**src/rtl/pe_pkg.sv**
```systemverilog
// Shared definitions for the PE instruction path: decoder opcodes,
// sequencer state encoding and instruction word field offsets.
package pe_pkg;

    // Decoder opcodes; any encoding not listed here decodes as LOAD.
    localparam logic [2:0] OP_LOAD   = 3'b000;
    localparam logic [2:0] OP_ADD    = 3'b001;
    localparam logic [2:0] OP_SUB    = 3'b010;
    localparam logic [2:0] OP_MUL    = 3'b100;
    localparam logic [2:0] OP_MULADD = 3'b101;
    localparam logic [2:0] OP_MULSUB = 3'b110;
    localparam logic [2:0] OP_MAX    = 3'b111;

    // Instruction word layout: {opcode, repeat}.
    localparam int OPC_W   = 3;
    localparam int REP_LSB = 0;

    // The opcode field sits directly above the repeat field.
    function automatic int opc_lsb(input int cnt_width);
        return REP_LSB + cnt_width;
    endfunction

    typedef enum logic [1:0] {
        SEQ_IDLE  = 2'd0,
        SEQ_ISSUE = 2'd1,
        SEQ_DRAIN = 2'd2,
        SEQ_DONE  = 2'd3
    } seq_state_t;

endpackage

```
**src/rtl/pe_inst_mem.sv**
```systemverilog
// Program storage for the instruction sequencer: synchronous write,
// asynchronous read, no reset so contents survive a sequencer reset.
module pe_inst_mem #(
    parameter int DEPTH = 16,
    parameter int WIDTH = 11
) (
    input  logic                     clk,
    input  logic                     we,
    input  logic [$clog2(DEPTH)-1:0] waddr,
    input  logic [WIDTH-1:0]         wdata,
    input  logic [$clog2(DEPTH)-1:0] raddr,
    output logic [WIDTH-1:0]         rdata
);

    logic [WIDTH-1:0] mem [DEPTH];

    // Write port: one entry per edge while enabled.
    always_ff @(posedge clk) begin
        if (we) begin
            mem[waddr] <= wdata;
        end
    end

    assign rdata = mem[raddr];

endmodule

```
**src/rtl/pe_inst_sequencer.sv**
```systemverilog
// Instruction sequencer for one PE: replays a stored (opcode, repeat)
// program into the PE decoder, one instruction per cycle, honours stall,
// and waits out the decoder pipeline before pulsing done.
// Optional feature macro: PE_SEQ_LOOP_EN adds loop_cnt and replays the
// whole program loop_cnt+1 times before the single drain/done.
//
// state     | meaning
// ----------+--------------------------------------------------------
// SEQ_IDLE  | waiting for start; program writes accepted
// SEQ_ISSUE | issuing entries, each repeat+1 times; stall withholds
// SEQ_DRAIN | no issue; waiting PIPE_DELAY cycles for decoder results
// SEQ_DONE  | completion; done/busy reflect it on the following cycle
module pe_inst_sequencer
    import pe_pkg::*;
#(
    parameter int INST_DEPTH = 16,
    parameter int CNT_WIDTH  = 8,
    parameter int PIPE_DELAY = 7
) (
    input  logic                          clk,
    input  logic                          rst,
    input  logic                          prog_we,
    input  logic [$clog2(INST_DEPTH)-1:0] prog_addr,
    input  logic [OPC_W+CNT_WIDTH-1:0]    prog_data,
    input  logic [$clog2(INST_DEPTH):0]   prog_len,
    input  logic                          start,
    input  logic                          stall,
`ifdef PE_SEQ_LOOP_EN
    input  logic [CNT_WIDTH-1:0]          loop_cnt,
`endif
    output logic                          inst_v,
    output logic [2:0]                    opcode,
    output logic                          busy,
    output logic                          done,
    output logic [$clog2(INST_DEPTH)-1:0] pc
);

    localparam int AW      = $clog2(INST_DEPTH);
    localparam int IW      = OPC_W + CNT_WIDTH;
    localparam int OPC_LSB = opc_lsb(CNT_WIDTH);
    localparam int DW      = (PIPE_DELAY > 1) ? $clog2(PIPE_DELAY + 1) : 1;

    seq_state_t           state;
    seq_state_t           state_nx;
    logic [AW:0]          len_q;
    logic [CNT_WIDTH-1:0] rep_cnt;
    logic [DW-1:0]        drain_cnt;
    logic [IW-1:0]        mem_rd;
    logic [2:0]           cur_opc;
    logic [CNT_WIDTH-1:0] cur_rep;
    logic                 mem_we;
    logic                 last_entry;
    logic                 last_pass;
    logic                 start_go;
    logic                 issue;
    logic                 entry_end;

    assign mem_we = prog_we && (state == SEQ_IDLE);

    pe_inst_mem #(
        .DEPTH (INST_DEPTH),
        .WIDTH (IW)
    ) u_mem (
        .clk   (clk),
        .we    (mem_we),
        .waddr (prog_addr),
        .wdata (prog_data),
        .raddr (pc),
        .rdata (mem_rd)
    );

    assign cur_opc    = mem_rd[OPC_LSB +: OPC_W];
    assign cur_rep    = mem_rd[REP_LSB +: CNT_WIDTH];
    assign last_entry = ({1'b0, pc} == (len_q - 1'b1));

`ifdef PE_SEQ_LOOP_EN
    logic [CNT_WIDTH-1:0] loop_q;

    assign last_pass = (loop_q == '0);

    // Remaining passes: loaded on start, decremented at each pass wrap.
    always_ff @(posedge clk or posedge rst) begin
        if (rst) begin
            loop_q <= '0;
        end else if (start_go) begin
            loop_q <= loop_cnt;
        end else if (issue && entry_end && last_entry && !last_pass) begin
            loop_q <= loop_q - 1'b1;
        end
    end
`else
    assign last_pass = 1'b1;
`endif

    // State register.
    always_ff @(posedge clk or posedge rst) begin
        if (rst) begin
            state <= SEQ_IDLE;
        end else begin
            state <= state_nx;
        end
    end

    // Next-state logic and per-edge control strobes.
    always_comb begin
        state_nx  = state;
        start_go  = 1'b0;
        issue     = 1'b0;
        entry_end = 1'b0;
        case (state)
            SEQ_IDLE: begin
                if (start) begin
                    start_go = 1'b1;
                    state_nx = (prog_len == '0) ? SEQ_DONE : SEQ_ISSUE;
                end
            end
            SEQ_ISSUE: begin
                if (!stall) begin
                    issue     = 1'b1;
                    entry_end = (rep_cnt == cur_rep);
                    if (entry_end && last_entry && last_pass) begin
                        state_nx = SEQ_DRAIN;
                    end
                end
            end
            SEQ_DRAIN: begin
                if (drain_cnt == '0) begin
                    state_nx = SEQ_DONE;
                end
            end
            SEQ_DONE: begin
                state_nx = SEQ_IDLE;
            end
            default: begin
                state_nx = SEQ_IDLE;
            end
        endcase
    end

    // Program position: pc and repeat counter advance on every issue;
    // pc returns to 0 after the last entry instead of stepping past it.
    always_ff @(posedge clk or posedge rst) begin
        if (rst) begin
            len_q   <= '0;
            pc      <= '0;
            rep_cnt <= '0;
        end else if (start_go) begin
            len_q   <= prog_len;
            pc      <= '0;
            rep_cnt <= '0;
        end else if (issue) begin
            if (entry_end) begin
                rep_cnt <= '0;
                pc      <= last_entry ? '0 : pc + 1'b1;
            end else begin
                rep_cnt <= rep_cnt + 1'b1;
            end
        end
    end

    // Drain timer: down-counter loaded as the final issue goes out.
    always_ff @(posedge clk or posedge rst) begin
        if (rst) begin
            drain_cnt <= '0;
        end else if (issue && (state_nx == SEQ_DRAIN)) begin
            drain_cnt <= DW'(PIPE_DELAY - 1);
        end else if ((state == SEQ_DRAIN) && (drain_cnt != '0)) begin
            drain_cnt <= drain_cnt - 1'b1;
        end
    end

    // Registered decoder interface and status; opcode holds when not issuing.
    always_ff @(posedge clk or posedge rst) begin
        if (rst) begin
            inst_v <= 1'b0;
            opcode <= OP_LOAD;
            busy   <= 1'b0;
            done   <= 1'b0;
        end else begin
            inst_v <= issue;
            if (issue) begin
                opcode <= cur_opc;
            end
            busy <= (state != SEQ_IDLE);
            done <= (state == SEQ_DONE);
        end
    end

endmodule

```
**config.mk**
```make
export PLATFORM = asap7
export DESIGN_NAME = pe_inst_sequencer
export DESIGN_NICKNAME = d
export VERILOG_FILES = /design/src/rtl/pe_pkg.sv /design/src/rtl/pe_inst_mem.sv /design/src/rtl/pe_inst_sequencer.sv
export SDC_FILE = /design/constraint.sdc
export NUM_CORES = 1
export LEC_CHECK = 0
export BUFFER_PORTS_ARGS = -buffer_cell BUFx2_ASAP7_75t_R
export CAP_MARGIN = 40
export CORE_UTILIZATION = 56
export CORNER = TC
export DETAILED_ROUTE_END_ITERATION = 10
export PLACE_DENSITY_LB_ADDON = 0.12
export SYNTH_ARGS = -nofsm -noshare
export SYNTH_HDL_FRONTEND = slang
export SYNTH_SLANG_ARGS = --single-unit
```
**constraint.sdc**
```tcl
# times in ps, capacitances in fF
create_clock -name clk -period 360 [get_ports clk]
set_input_delay 36 -clock clk [delete_from_list [all_inputs] [get_ports clk]]
set_output_delay 36 -clock clk [all_outputs]
set_load 2 [all_outputs]
```
# Word-level counts from Yosys, hierarchy flattened
# Memory sizes are Yosys's and may differ from the RTL's.
# Index checks and enable logic that the tools add are counted.
[word_totals]
output_inout_bits = 10
memories = 1
mem_bits_rw = 176
wordCells = 56
input_bits = 25
register_bits = 28
[classes]
mux = 23
n_reduce_logical = 13
addsub = 4
n_eq_ne = 6
[memory_table]
columns = ["memory", "depth", "width", "read_ports", "rd_ports_with_merged_regs", "wr", "line_no", "text"]
rows = [
  ["u_mem.mem", 16, 11, 1, 0, 1, "pe_inst_mem.sv:15", "logic [WIDTH-1:0] mem [DEPTH];"],
]
[op_table]
columns = ["cell", "n"]
rows = [
  ["8-bit 2-to-1 mux", 3],
  ["4-bit 2-to-1 mux", 4],
  ["2-bit 2-to-1 mux", 5],
  ["8-bit by 1-bit adder with 8-bit output (second input constant)", 1],
  ["8-bit equality test", 1],
  ["1-bit 2-to-1 mux", 8],
  ["2-bit one-hot mux with 4 select lines", 1],
  ["2-bit nonzero test", 4],
  ["2-bit equality test (second input constant)", 3],
  ["3-bit 2-to-1 mux", 2],
  ["4-bit by 5-bit equality test with 1-bit output", 1],
  ["5-bit zero test", 1],
  ["5-bit by 1-bit subtractor with 5-bit output (second input constant)", 1],
  ["4-bit by 1-bit adder with 4-bit output (second input constant)", 1],
  ["1-bit logical AND", 4],
  ["3-bit zero test", 1],
  ["3-bit nonzero test", 1],
  ["3-bit by 1-bit subtractor with 3-bit output (second input constant)", 1],
  ["2-bit by 1-bit equality test with 1-bit output (second input constant)", 1],
  ["2-bit zero test", 1],
  ["2-bit AND reduction", 1],
]

# Depth between registers and ports, before layout
# Gate-level depths: netlist (run 1).
[depth]
ltp_word = 9
depth_mapped = 11
ltp_nobuf = 8

# Modules after synthesis
# Synthesis (run 1) repeated with hierarchy kept, for this count alone.
[hier_totals]
hier_cells = 1104
hier_area_um2 = 145.931
[modules_own_cells]
columns = ["module", "seq_area_each_um2", "area_per_inst_um2", "instances", "cells_per_inst"]
rows = [
  ["pe_inst_mem", 51.322, 121.145, 1, 933],
  ["pe_inst_sequencer", 10.614, 24.786, 1, 171],
]

# Least setup slack after synthesis (run 1)
# No wires, ideal clock.
[synth_path]
path_type = "flip-flop to flip-flop"
from = "register pc[1]"
to = "register pc[3]"
required_time_ps = 332.4
synth_period_minus_slack_ps = 396.7
slack_ps = -36.7
n_path_buf = 2
setup_time_ps = 27.6
arrival_time_ps = 369.1
stages_incl_launch_ff = 11
path_cell_list = "DFFASRHQNx1 BUFx4f AND2x2 OA211x2 AO21x1 OA21x2 OR5x1 AO211x2 OR3x1 BUFx4f OAI22x1"
[synth_via]
elab_chain_len = 6
elab_cells_between_ends = 12
classes_between = "add/sub: 1; eq/ne: 2; mux: 6; reduce/logical: 2; memory: 1"
[synth_rtl]
columns = ["item", "line_no", "text"]
rows = [
  ["from (decl)", "pe_inst_sequencer.sv:35", "output logic [$clog2(INST_DEPTH)-1:0] pc"],
  ["from (signal assigned)", "pe_inst_sequencer.sv:154", "pc <= last_entry ? '0 : pc + 1'b1;"],
  ["memory read 16 x 11 bit", "n/a", ""],
  ["8-bit equality test", "pe_inst_sequencer.sv:120", "entry_end = (rep_cnt == cur_rep);"],
  ["1-bit 2-to-1 mux", "pe_inst_sequencer.sv:118", "if (!stall) begin"],
  ["1-bit 2-to-1 mux", "pe_inst_sequencer.sv:110", "case (state)"],
  ["2-bit nonzero test (no source line)", "n/a", ""],
  ["2-bit AND reduction (no source line)", "n/a", ""],
]
# Parallel ways exist; a longest one is shown, timed or not. The select of a mux whose other input is x is not followed.
# A chain may end at the register's enable or synchronous reset.

# Worst setup path in the final report (run 1)
[layout_path]
from = "register pc[2]"
to = "register pc[1]"
# Same word-level chain as after synthesis.

==> metrics.md, run 1 <==
| Metric | Value |
|---|---|
| Site Rows | approximately 60 |
| Synthesized flop and latch total | a little over 200 |
| Final Max Slew Viols | 0 |
| Slew @ Worst Pin | 125 ps |
| Max VDD drop | 7430 uV |
| Setup ws final | -61.2 ps |
| Area of the die | 327 um^2 |
| Startpoint Class | flip-flop |
| Yosys top cell area share | 35.4% |
| Cell Area, Synth | 145 um^2 |
| Layout cell share with drive strength beyond 1 | 34.1% |
| Util after Layout | 64.5% |
| Die width | 18.1 um |
| Largest net degree at the start of global routing | 36 |
| Routed wl M4 | approximately 250 um |
| Initial core utilization | 56.8% |
| Yosys cell types | 37 |
| Count leader, synth | NAND2x1 |
| CP Capture Type | flip-flop |
| H-tree Lvls | 1 |
| Iter 0 DRT Violations | slightly below 300 |
| Placed wire-length estimate | between 2 and 2.5 mm |
| Violated checks | setup timing |
| Maximum fanout along the worst path | 6 |
| Prevailing post-synth register cell | DFFHQNx1 |
| Clock insertion delay at the later pin of the skew report | ~99 ps |
| Tmin final | 421 ps |
| Top cells by count, synth | 191 x NAND2x1, 176 x DFFHQNx1, 125 x AO21x1 |
| PortBufs | 34 |
| Setup Viol. Count Final | 17 |
| Gr usage total | ~12% |
| Synth area leader | DFFHQNx1 |
| Final Hold Viols | 0 |
| Vias per cell | 7.44 |
| Sequential share of the synthesized area | 42.7% |
| Average size of a mapped cell | 0.128 um^2 |
| CTS tree | done |
| Period utilization | 117% |
| Async S/R FF share, synth | 13.7% |
| Top Family by Delay on Critical Path | compound AO/OA/AOI/OAI gates |
| Clk sinks | 204 |
| Data arrival, critical path | 495 ps |
| TritonCTS buffer count | 25 |
| Hold WS | 2.93 ps |
| CP required | 434 ps |
| Max Clk Rate | 2370 MHz |
| Critical-path cell list | BUFx6f, AND2x4, BUFx6f, AO33x2, OA21x2, OR5x1, AOI211x1, AND5x1, OA21x2 |
| Antenna diode count | 0 |
| Synth area leaders | DFFHQNx1 35%, NAND2x1 12%, OA21x2 8.0%, AO21x1 7.5%, DFFASRHQNx1 7.3% |
| Core box area | 255 um^2 |
| Layout Skew | 9.98 ps |
| Reg clk slew, reported paths | 17 ps |
| FILL cells | roughly 1.4k |
| RSZ-0062 raised after global routing | true |
| Number of global-route vias before repair | 9,390 |
| CTS max path bufs | 3 |
| Worst Hold Class | primary input to flip-flop |
| DR DRC count | 0 |
| First drt pass iteration count | 4 |
| Remaining Overflow, GRT | 0 |
| WL M2 | 1.22 mm |
| Critical path buffer and inverter count | 2 |
| Mapped Cells | 1,135 |
| Detail Route Antenna Nets | 0 |
| Critical-path top delay cell | DFFASRHQNx1 |
| Synth warn | 1 |
| Overall routed net length | 3.20 mm |
| Root Driver | BUFx4 |
| Area Growth Syn to Fin | 13.5% |
| Max-Cap Viols | 0 |
| Critical path class | flip-flop to flip-flop |
| Layout Nets | ~1.3k |
| Status | complete, but fails checks |
| M3 Routed Length | around 1.7 mm |
| PD cells | 14,600 nW/um^2 |
| IO Pins | 35 |
| Average wire per standard cell | about 2.3 um |
| Slowest Stage Delay on Critical Path | 83 ps |
| Vias | 10.4k |
| Height of the die | approximately 18 um |
| First-pass GRT wire length | 4.87 mm |
| P_leak | between 150 and 200 nW |
| Final Wtd Congestion | 0.570 |
| Max_slew headroom | 60.9% |
[sequential cells by signal, indices dropped and copies added, names as in the netlist]
register and cells:
u_mem.mem 176, len_q 5, done 1, drain_cnt 3
state 2, opcode 3, pc 4, inst_v 1
rep_cnt 8, busy 1
[cell usage in the layout (no fill, tap or decap), types with 5 or more instances in the layout]
cell | Yosys | layout
OAI21x1 | 13 | 13
DFFASRHQNx1 | 28 | 28
AO21x1 | 125 | 125
NAND2x1 | 191 | 189
AND3x1 | 31 | 31
BUFx6f | 2 | 23
OA21x2 | 114 | 114
BUFx12f | 0 | 5
INVx1 | 93 | 92
OA33x2 | 6 | 6
AND2x2 | 26 | 23
OA211x2 | 57 | 57
BUFx3 | 2 | 56
BUFx4f | 2 | 10
OR4x1 | 6 | 6
TIEHIx1 | 1 | 28
OR2x2 | 7 | 7
NOR2x1 | 89 | 89
BUFx8 | 0 | 22
AO32x1 | 8 | 8
BUFx2 | 81 | 81
NOR3x1 | 5 | 5
XNOR2x2 | 5 | 5
AO33x2 | 7 | 7
DFFHQNx1 | 176 | 176
OR3x1 | 30 | 30
AND4x1 | 11 | 11
[worst reg2reg max path, stage by stage, from the launching register on]
cell and delay (ps):
DFFASRHQNx1 83, BUFx6f 35, AND2x4 24, BUFx6f 18, AO33x2 45, OA21x2 26
OR5x1 52, AOI211x1 41, AND5x1 51, OA21x2 22
[path summary, 6_finish.rpt]
kind	from	end	slack, ps	cells after the start
min in group asynchronous	rst	inst_v	6	5
setup / recovery	pc[2]	pc[1]	-61	9
max in group asynchronous	rst	rep_cnt[4]	323	5
hold / removal	prog_data[7]	u_mem.mem[11][7]	3	3
hold reg to reg	opcode[0]	opcode[0]	58	1
setup reg to reg	pc[2]	pc[1]	-61	9
[timing repair]
item,4_1_cts,5_1_grt
setup buffers,1,6
hold buffers,33,2
endpoints found under the hold margin,215,5
pin swaps,3,13
endpoints found under the setup margin,20,18
resized for setup,11,16
cloned,2,4
[stage by stage]
stage	std cells	TNS (ps)	power, W	area, um^2	setup slack [ps]
final	1398	-861	0.00241	165	-61.2
after global routing	1398	-973	0.00247	165	-68.2
after CTS	1386	-689	0.00240	163	-52.7
after detailed placement	1304	-650	0.00186	154	-43.2
after global placement	1304	-701	0.00186	154	-46.7
after floorplan	1162	-257	0.00177	147	-31.5
[logic make-up after synthesis]
kind of cell / after synthesis / share of synthesized area (%)
buffers and inverters: 180 / 7.36
AO/OA/AOI/OAI: 342 / 24.4
AND/OR/NAND/NOR: 401 / 24.7
flip-flops: 204 / 42.7
XOR/XNOR: 7 / 0.774
other: 1 / 0.0302
[area by class of cell]
class                           instances  area [um^2]  share of cell area [%]
Multi-Input combinational cell        750         72.7                    44.1
Sequential cell                       204         61.9                    37.6
Timing Repair Buffer                  159         15.3                    9.29
Clock buffer                           43         5.80                    3.52
Inverter                               93         4.10                    2.49
Tap cell                              118         3.44                    2.09
Tie cell                               28         1.22                   0.744
Clock inverter                          3        0.190                   0.115
[report_power, final]
| group | internal, W | switching (W) |
|---|---|---|
| clock network | 0.000290 | 0.000242 |
| registers | 0.00100 | 0.000155 |
| logic | 0.000429 | 0.000285 |
| total | 0.00172 | 0.000682 |
[layer usage]
metal	GRT usage [%]	up-vias	share of wire (%)
M2	27.0	5758	38
M4	1.41	62	7.9
M1	-	4044	-
M7	0	-	0
M3	25.4	540	52
M6	0	0	0
M5	1.73	0	2.1
Power figures use the tool's default switching activity.
==> run 2: changes to the inputs <==
--- a/config.mk
+++ b/config.mk
@@ -5,12 +5,15 @@
 export SDC_FILE = /design/constraint.sdc
 export NUM_CORES = 1
 export LEC_CHECK = 0
+export ABC_AREA = 0
 export BUFFER_PORTS_ARGS = -buffer_cell BUFx2_ASAP7_75t_R
 export CAP_MARGIN = 40
+export CORE_ASPECT_RATIO = 1.25
 export CORE_UTILIZATION = 56
 export CORNER = TC
 export DETAILED_ROUTE_END_ITERATION = 10
 export PLACE_DENSITY_LB_ADDON = 0.12
+export SETUP_SLACK_MARGIN = 15.0
 export SYNTH_ARGS = -nofsm -noshare
 export SYNTH_HDL_FRONTEND = slang
 export SYNTH_SLANG_ARGS = --single-unit
==> metrics.md, run 2 (synthesis gave the netlist of run 1 again) <==
| Metric | Value |
|---|---|
| Startpoint Class | flip-flop |
| Critical-path cell list | BUFx3, BUFx6f, BUFx3, AO21x1, AO21x1, OA21x2, OR5x1, AO211x2, OR3x1, BUFx3, AO22x2 |
| CTS tree | done |
| Iter 0 DRT Violations | 248 (-14%) |
| Vias | 10.3k (-1.4%) |
| Routed wl M4 | 242 um (-4.7%) |
| Reg-to-reg slack, setup | -56 ps (+6 ps) |
| Final Hold Viols | 0 (unchanged) |
| Util after Layout | 64.0% (-0.48 points) |
| Placed inst area | 153 um^2 (-0.13%) |
| Max reg flops | 176 (unchanged) |
| Tmin final | 416 ps (-5.51 ps) |
| Status | complete, but fails checks |
| Layout Skew | 8.61 ps (-1.37 ps) |
| DR DRC count | 0 (unchanged) |
| Die width | 16.4 um (-9.4%) |
| Reg2reg end | rep_cnt[0] |
| RSZ-0062 raised after global routing | true |
| Maximum fanout along the worst path | 10 (+4) |
| Overall routed net length | 3.01 mm (-5.9%) |
| Largest net degree at the start of global routing | 42 (+17%) |
| Antenna diode count | 0 (unchanged) |
| CTS max path bufs | 3 (unchanged) |
| Site Rows | 66 (+12%) |
| Worst hold path depth | 3 (unchanged) |
| Violated checks | setup timing |
| Layout cell share with drive strength beyond 1 | 33.4% (-0.65 points) |
| Worst Hold Class | primary input to flip-flop |
| Final Max Slew Viols | 0 (unchanged) |
| Remaining Overflow, GRT | 0 (unchanged) |
| Critical-path top delay cell | DFFASRHQNx1 |
| Top Family by Delay on Critical Path | compound AO/OA/AOI/OAI gates |
| First drt pass iteration count | 4 (unchanged) |
| CP Capture Type | flip-flop |
| Slowest Stage Delay on Critical Path | 72 ps (-11 ps) |
| Largest regs | u_mem.mem (176), rep_cnt (8), len_q (5) |
| Period utilization | 115% (-1.5 points) |
| Hold path endpoint | u_mem.mem[15][2] |
| Critical path buffer and inverter count | 4 (+2) |
| Root Driver | BUFx4 |
| Clock insertion delay at the later pin of the skew report | 99 ps (about the same) |
| M3 Routed Length | 1.46 mm (-12%) |
| PortBufs | 34 (unchanged) |
| Setup ws final | -55.7 ps (+5.51 ps) |
| Worst reg2reg startpoint | pc[0] |
| Layout Nets | 1,279 (-0.54%) |
| Critical path class | flip-flop to flip-flop |
| Biggest register | u_mem.mem |
| Placed wire-length estimate | 2.07 mm (-3.5%) |
| Max VDD drop | 4430 uV (-40%) |
| Post-route cell area | 164 um^2 (-0.56%) |
| Most frequent cells in the layout | 188 x NAND2x1, 176 x DFFHQNx1, 125 x AO21x1, 114 x OA21x2, 94 x INVx1 |
| Clk sinks | 204 (unchanged) |
| Detail Route Antenna Nets | 0 (unchanged) |
| Area of the die | 328 um^2 (+0.12%) |
| Slew @ Worst Pin | 123 ps (-2.57 ps) |
| Height of the die | 20.0 um (+11%) |
| P_leak | 156 nW (-2.3%) |
| Max Clk Rate | 2410 MHz (+1.3%) |
| Data arrival, critical path | 503 ps (+8 ps) |
| Gr usage total | 10.9% (-0.64 points) |
| First-pass GRT wire length | 4.65 mm (-4.5%) |
| Reg clk slew, reported paths | 16 ps (about the same) |
| Max_slew headroom | 61.7% (+0.80 points) |
| IO Pins | 35 (unchanged) |
| Hold Crit Start | prog_data[2] |
| Setup Viol. Count Final | 17 (unchanged) |
| Average wire per standard cell | 2.15 um (-6.1%) |
| H-tree Lvls | 1 (unchanged) |
| CP required | 447 ps (+13 ps) |
| Initial core utilization | 56.7% (-0.11 points) |
| Most used cell along the critical path | BUFx3 |
| TritonCTS buffer count | 25 (unchanged) |
| FILL cells | 1,384 (-0.65%) |
| Cells on worst reg2reg path | 11 (+2) |
| WL M2 | 1.23 mm (+1.2%) |
| Core box area | 256 um^2 (+0.19%) |
| Number of global-route vias before repair | 8,974 (-4.4%) |
| Most common cell after layout, fill and taps aside | NAND2x1 |
| Max-Cap Viols | 0 (unchanged) |
| PD cells | 14,600 nW/um^2 (+0.21%) |
| Area Growth Syn to Fin | 12.9% |
| Vias per cell | 7.32 (-1.6%) |
| Final Wtd Congestion | 0.578 (+1.3%) |
[run 2: worst max-delay path by stage]
stage	start	to	cells past startpoint
final	pc[0]	rep_cnt[0]	11
after global routing	pc[0]	rep_cnt[0]	11
after detailed placement	pc[0]	pc[1]	10
after global placement	pc[0]	pc[1]	10
after floorplan	pc[0]	pc[3]	11
after CTS	pc[0]	rep_cnt[0]	11
[run 2: power breakdown]
part | internal (W) | switching, W
registers | 0.00100 | 0.000158
clock network | 0.000294 | 0.000238
logic | 0.000424 | 0.000278
total | 0.00172 | 0.000673
[run 2: cell type report]
type	instances	area [um^2]	area share (%)
tie cells	28	1.22	0.748
repair buffers	152	14.2	8.65
clock inverters	4	0.233	0.142
clock buffers	38	5.67	3.46
flip-flops and latches	204	61.9	37.8
well taps	132	3.85	2.35
inverters	93	4.10	2.50
multi-input cells	750	72.6	44.3
[run 2: layer usage]
layer	up-vias	global-route usage (%)	share of wire (%)
M3	512	21.4	49
M6	0	0	0
M2	5658	27.9	41
M4	66	1.56	8.0
M7	-	0	0
M5	0	2.18	2.5
M1	4026	-	-
[run 2: stage by stage]
stage                     setup WS [ps]  cells  TNS (ps)  hold slack [ps]  total power [W]
after floorplan                   -31.5   1162      -257             44.2          0.00177
after global placement            -40.5   1313      -529             58.7          0.00185
after detailed placement          -40.8   1313      -545             59.0          0.00186
after CTS                         -46.8   1387      -650            0.106          0.00239
after global routing              -65.0   1401      -977            0.840          0.00247
final                             -55.7   1401      -805             2.67          0.00240
[run 2: worst register-to-register path, stage delays in order (launching register included)]
cell and delay, ps:
DFFASRHQNx1 72, BUFx3 34, BUFx6f 25, BUFx3 25, AO21x1 23, AO21x1 27
OA21x2 27, OR5x1 53, AO211x2 29, OR3x1 34, BUFx3 28, AO22x2 28
[run 2: repair_timing]
action | 4_1_cts | 5_1_grt
cloned | 0 | 2
endpoints found under the hold margin | 187 | 18
hold buffers | 31 | 8
pin swaps | 1 | 4
gates resized for setup | 1 | 10
setup endpoints to repair | 18 | 18
setup buffers | 1 | 3
==> run 3: changes to the inputs <==
--- a/config.mk
+++ b/config.mk
@@ -6,12 +6,11 @@
 export NUM_CORES = 1
 export LEC_CHECK = 0
 export ABC_AREA = 0
-export BUFFER_PORTS_ARGS = -buffer_cell BUFx2_ASAP7_75t_R
-export CAP_MARGIN = 40
 export CORE_ASPECT_RATIO = 1.25
-export CORE_UTILIZATION = 56
+export CORE_UTILIZATION = 57
 export CORNER = TC
 export DETAILED_ROUTE_END_ITERATION = 10
+export DONT_BUFFER_PORTS = 1
 export PLACE_DENSITY_LB_ADDON = 0.12
 export SETUP_SLACK_MARGIN = 15.0
 export SYNTH_ARGS = -nofsm -noshare
==> metrics.md, run 3 (synthesis gave the netlist of run 1 again) <==
| Metric | Value |
|---|---|
| Placed wire-length estimate | 2.09 mm (+1.0%) |
| First drt pass iteration count | 4 (unchanged) |
| Number of global-route vias before repair | 9,322 (+3.9%) |
| Maximum fanout along the worst path | 13 (+3) |
| Core box area | 249 um^2 (-2.6%) |
| Critical path class | flip-flop to flip-flop |
| Tmin final | 411 ps (-4.22 ps) |
| Hold WS | 4.13 ps (+1.46 ps) |
| Clock power share | 21.7% (-0.5 points) |
| TritonCTS buffer count | 25 (unchanged) |
| CP Capture Type | flip-flop |
| Largest net degree at the start of global routing | 26 (-38%) |
| First-pass GRT wire length | 4.74 mm (+2.1%) |
| Reg clk slew, reported paths | 15 ps (about the same) |
| PortBufs | 0 (-100%) |
| Setup Viol. Count Final | 17 (unchanged) |
| Post-route cell area | 164 um^2 (about the same) |
| Max Clk Rate | 2430 MHz (+1.0%) |
| P_leak | 155 nW (-0.33%) |
| Antenna diode count | 0 (unchanged) |
| Layout Skew | 8.90 ps (+0.288 ps) |
| Logic pwr share | 29.8% (+0.5 points) |
| Remaining Overflow, GRT | 0 (unchanged) |
| Area Growth Syn to Fin | 12.8% (about the same) |
| Detail Route Antenna Nets | 0 (unchanged) |
| Iter 0 DRT Violations | 205 (-17%) |
| Total net switching power | 0.000677 W (+0.52%) |
| Site Rows | 65 (-1.5%) |
| Final Max Slew Viols | 0 (unchanged) |
| Startpoint Class | flip-flop |
| Hold Crit Start | prog_addr[3] |
| Die width | 16.3 um (-0.77%) |
| Clock insertion delay at the later pin of the skew report | 99 ps (about the same) |
| CP startpoint | pc[0] |
| CTS max path bufs | 3 (unchanged) |
| Root Driver | BUFx4 |
| Status | complete, but fails checks |
| Violated checks | setup timing |
| Max reg flops | 176 (unchanged) |
| Most frequent cells in the layout | 190 x NAND2x1, 176 x DFFHQNx1, 125 x AO21x1, 114 x OA21x2, 92 x INVx1 |
| DR DRC count | 0 (unchanged) |
| Vias per cell | 7.33 (+0.12%) |
| IO Pins | 35 (unchanged) |
| Max VDD drop | 4600 uV (+4.0%) |
| Vias | 10.3k (+0.62%) |
| Final Wtd Congestion | 0.580 (+0.35%) |
| Setup ws final | -51.5 ps (+4.22 ps) |
| RSZ-0062 raised after global routing | true |
| Placed inst area | 152 um^2 (-0.99%) |
| Average wire per standard cell | 2.15 um (about the same) |
| Layout cell share with drive strength beyond 1 | 34.0% (+0.55 points) |
| Period utilization | 114% (-1.2 points) |
| Clk sinks | 204 (unchanged) |
| Max-Cap Viols | 0 (unchanged) |
| Overall routed net length | 3.03 mm (+0.53%) |
| Initial core utilization | 58.2% (+1.5 points) |
| Biggest register | u_mem.mem |
| Largest regs | u_mem.mem (176), rep_cnt (8), len_q (5) |
| Post-Place Worst Slack | -43.7 ps (-2.99 ps) |
| CP required | 435 ps (-12 ps) |
| Most common cell after layout, fill and taps aside | NAND2x1 |
| Sw Ratio | 28.3% (+0.17 points) |
| CTS tree | done |
| Gr usage total | 11.3% (+0.44 points) |
| Internal power | 0.00172 W (-0.31%) |
| Data arrival, critical path | 486 ps (-16 ps) |
| Max_slew headroom | 51.4% (-10 points) |
| Area of the die | 323 um^2 (-1.6%) |
| Util after Layout | 65.7% (+1.7 points) |
| Layout Nets | 1,285 (+0.47%) |
| Final Hold Viols | 0 (unchanged) |
| PD cells | 14,600 nW/um^2 (about the same) |
| Slew @ Worst Pin | 156 ps (+33.0 ps) |
| Part of the power in registers | 48.4% (about the same) |
| H-tree Lvls | 1 (unchanged) |
| Worst Hold Class | primary input to flip-flop |
| Worst reg2reg startpoint | pc[0] |
| Height of the die | 19.8 um (-0.80%) |
[run 3: cell count changes in the layout (fill, tap and decap cells not counted)]
cell     before  now
INVx2         0    1
BUFx2        79   87
BUFx4f        4    6
NAND2x1     188  190
NAND2x2       3    1
INVx1        94   92
AND4x1       11   10
BUFx12f       5    0
BUFx6f       16   26
BUFx10        4    0
BUFx3        56   55
AND4x2        0    1
[run 3: metal layers]
metal | up-vias | GRT usage, % | part of all wire, % | routed length (um)
M1 | 4041 | - | - | -
M2 | 5628 | 28.1 | 40 | 1210
M3 | 584 | 23.1 | 49 | 1470
M4 | 73 | 1.81 | 9.4 | 285
M5 | 0 | 1.83 | 2.0 | 62
M6 | 0 | 0 | 0 | 0
M7 | - | 0 | 0 | 0
[run 3: cell type report]
cell class	count	area [um^2]
clock buffer	42	5.64
clock inverter	3	0.219
fill	1344	85.6
inverter	93	4.08
multi-input combinational	750	72.5
sequential	204	61.9
tap	130	3.79
tie	28	1.22
timing repair buffer	158	14.3
[run 3: power groups by stage]
stage | combinational (W) | sequential (W) | clock (W)
finish | 0.000715 | 0.00116 | 0.000520
CTS | 0.000710 | 0.00116 | 0.000523
detailed placement | 0.000664 | 0.00118 | 0
floorplan | 0.000613 | 0.00116 | 0
global route | 0.000747 | 0.00117 | 0.000546
global placement | 0.000656 | 0.00118 | 0
[run 3: worst max-delay path, cell delays in order, from the launching register on]
cell	delay, ps
DFFASRHQNx1	60
BUFx6f	31
INVx2	16
BUFx6f	23
NAND2x1	10
AO33x2	46
OA21x2	27
OR5x1	55
AOI211x1	41
AND5x1	49
OA21x2	22
[run 3: path summary, 6_finish.rpt]
kind | to | cells past startpoint | slack [ps]
worst min-delay path | u_mem.mem[15][9] | 3 | 4
worst max-delay path | pc[1] | 10 | -51
worst max register to register | pc[1] | 10 | -51
max in group asynchronous | state[1] | 5 | 257
worst min register to register | opcode[0] | 1 | 60
min in group asynchronous | pc[3] | 4 | 9
[run 3: metrics by stage]
stage	instances	power, W	setup TNS, ps
after global placement	1286	0.00184	-564
after CTS	1407	0.00239	-606
after global routing	1408	0.00246	-730
after detailed placement	1286	0.00184	-576
final	1408	0.00240	-653
after floorplan	1162	0.00177	-257
[run 3: repair_timing]
item                                   CTS  global route
hold buffers                            76             0
cloned                                   0             0
setup buffers                            0             1
endpoints found under the hold margin  222             0
pin swaps                                0             1
gates resized for setup                  0             6
setup endpoints to repair               18            21
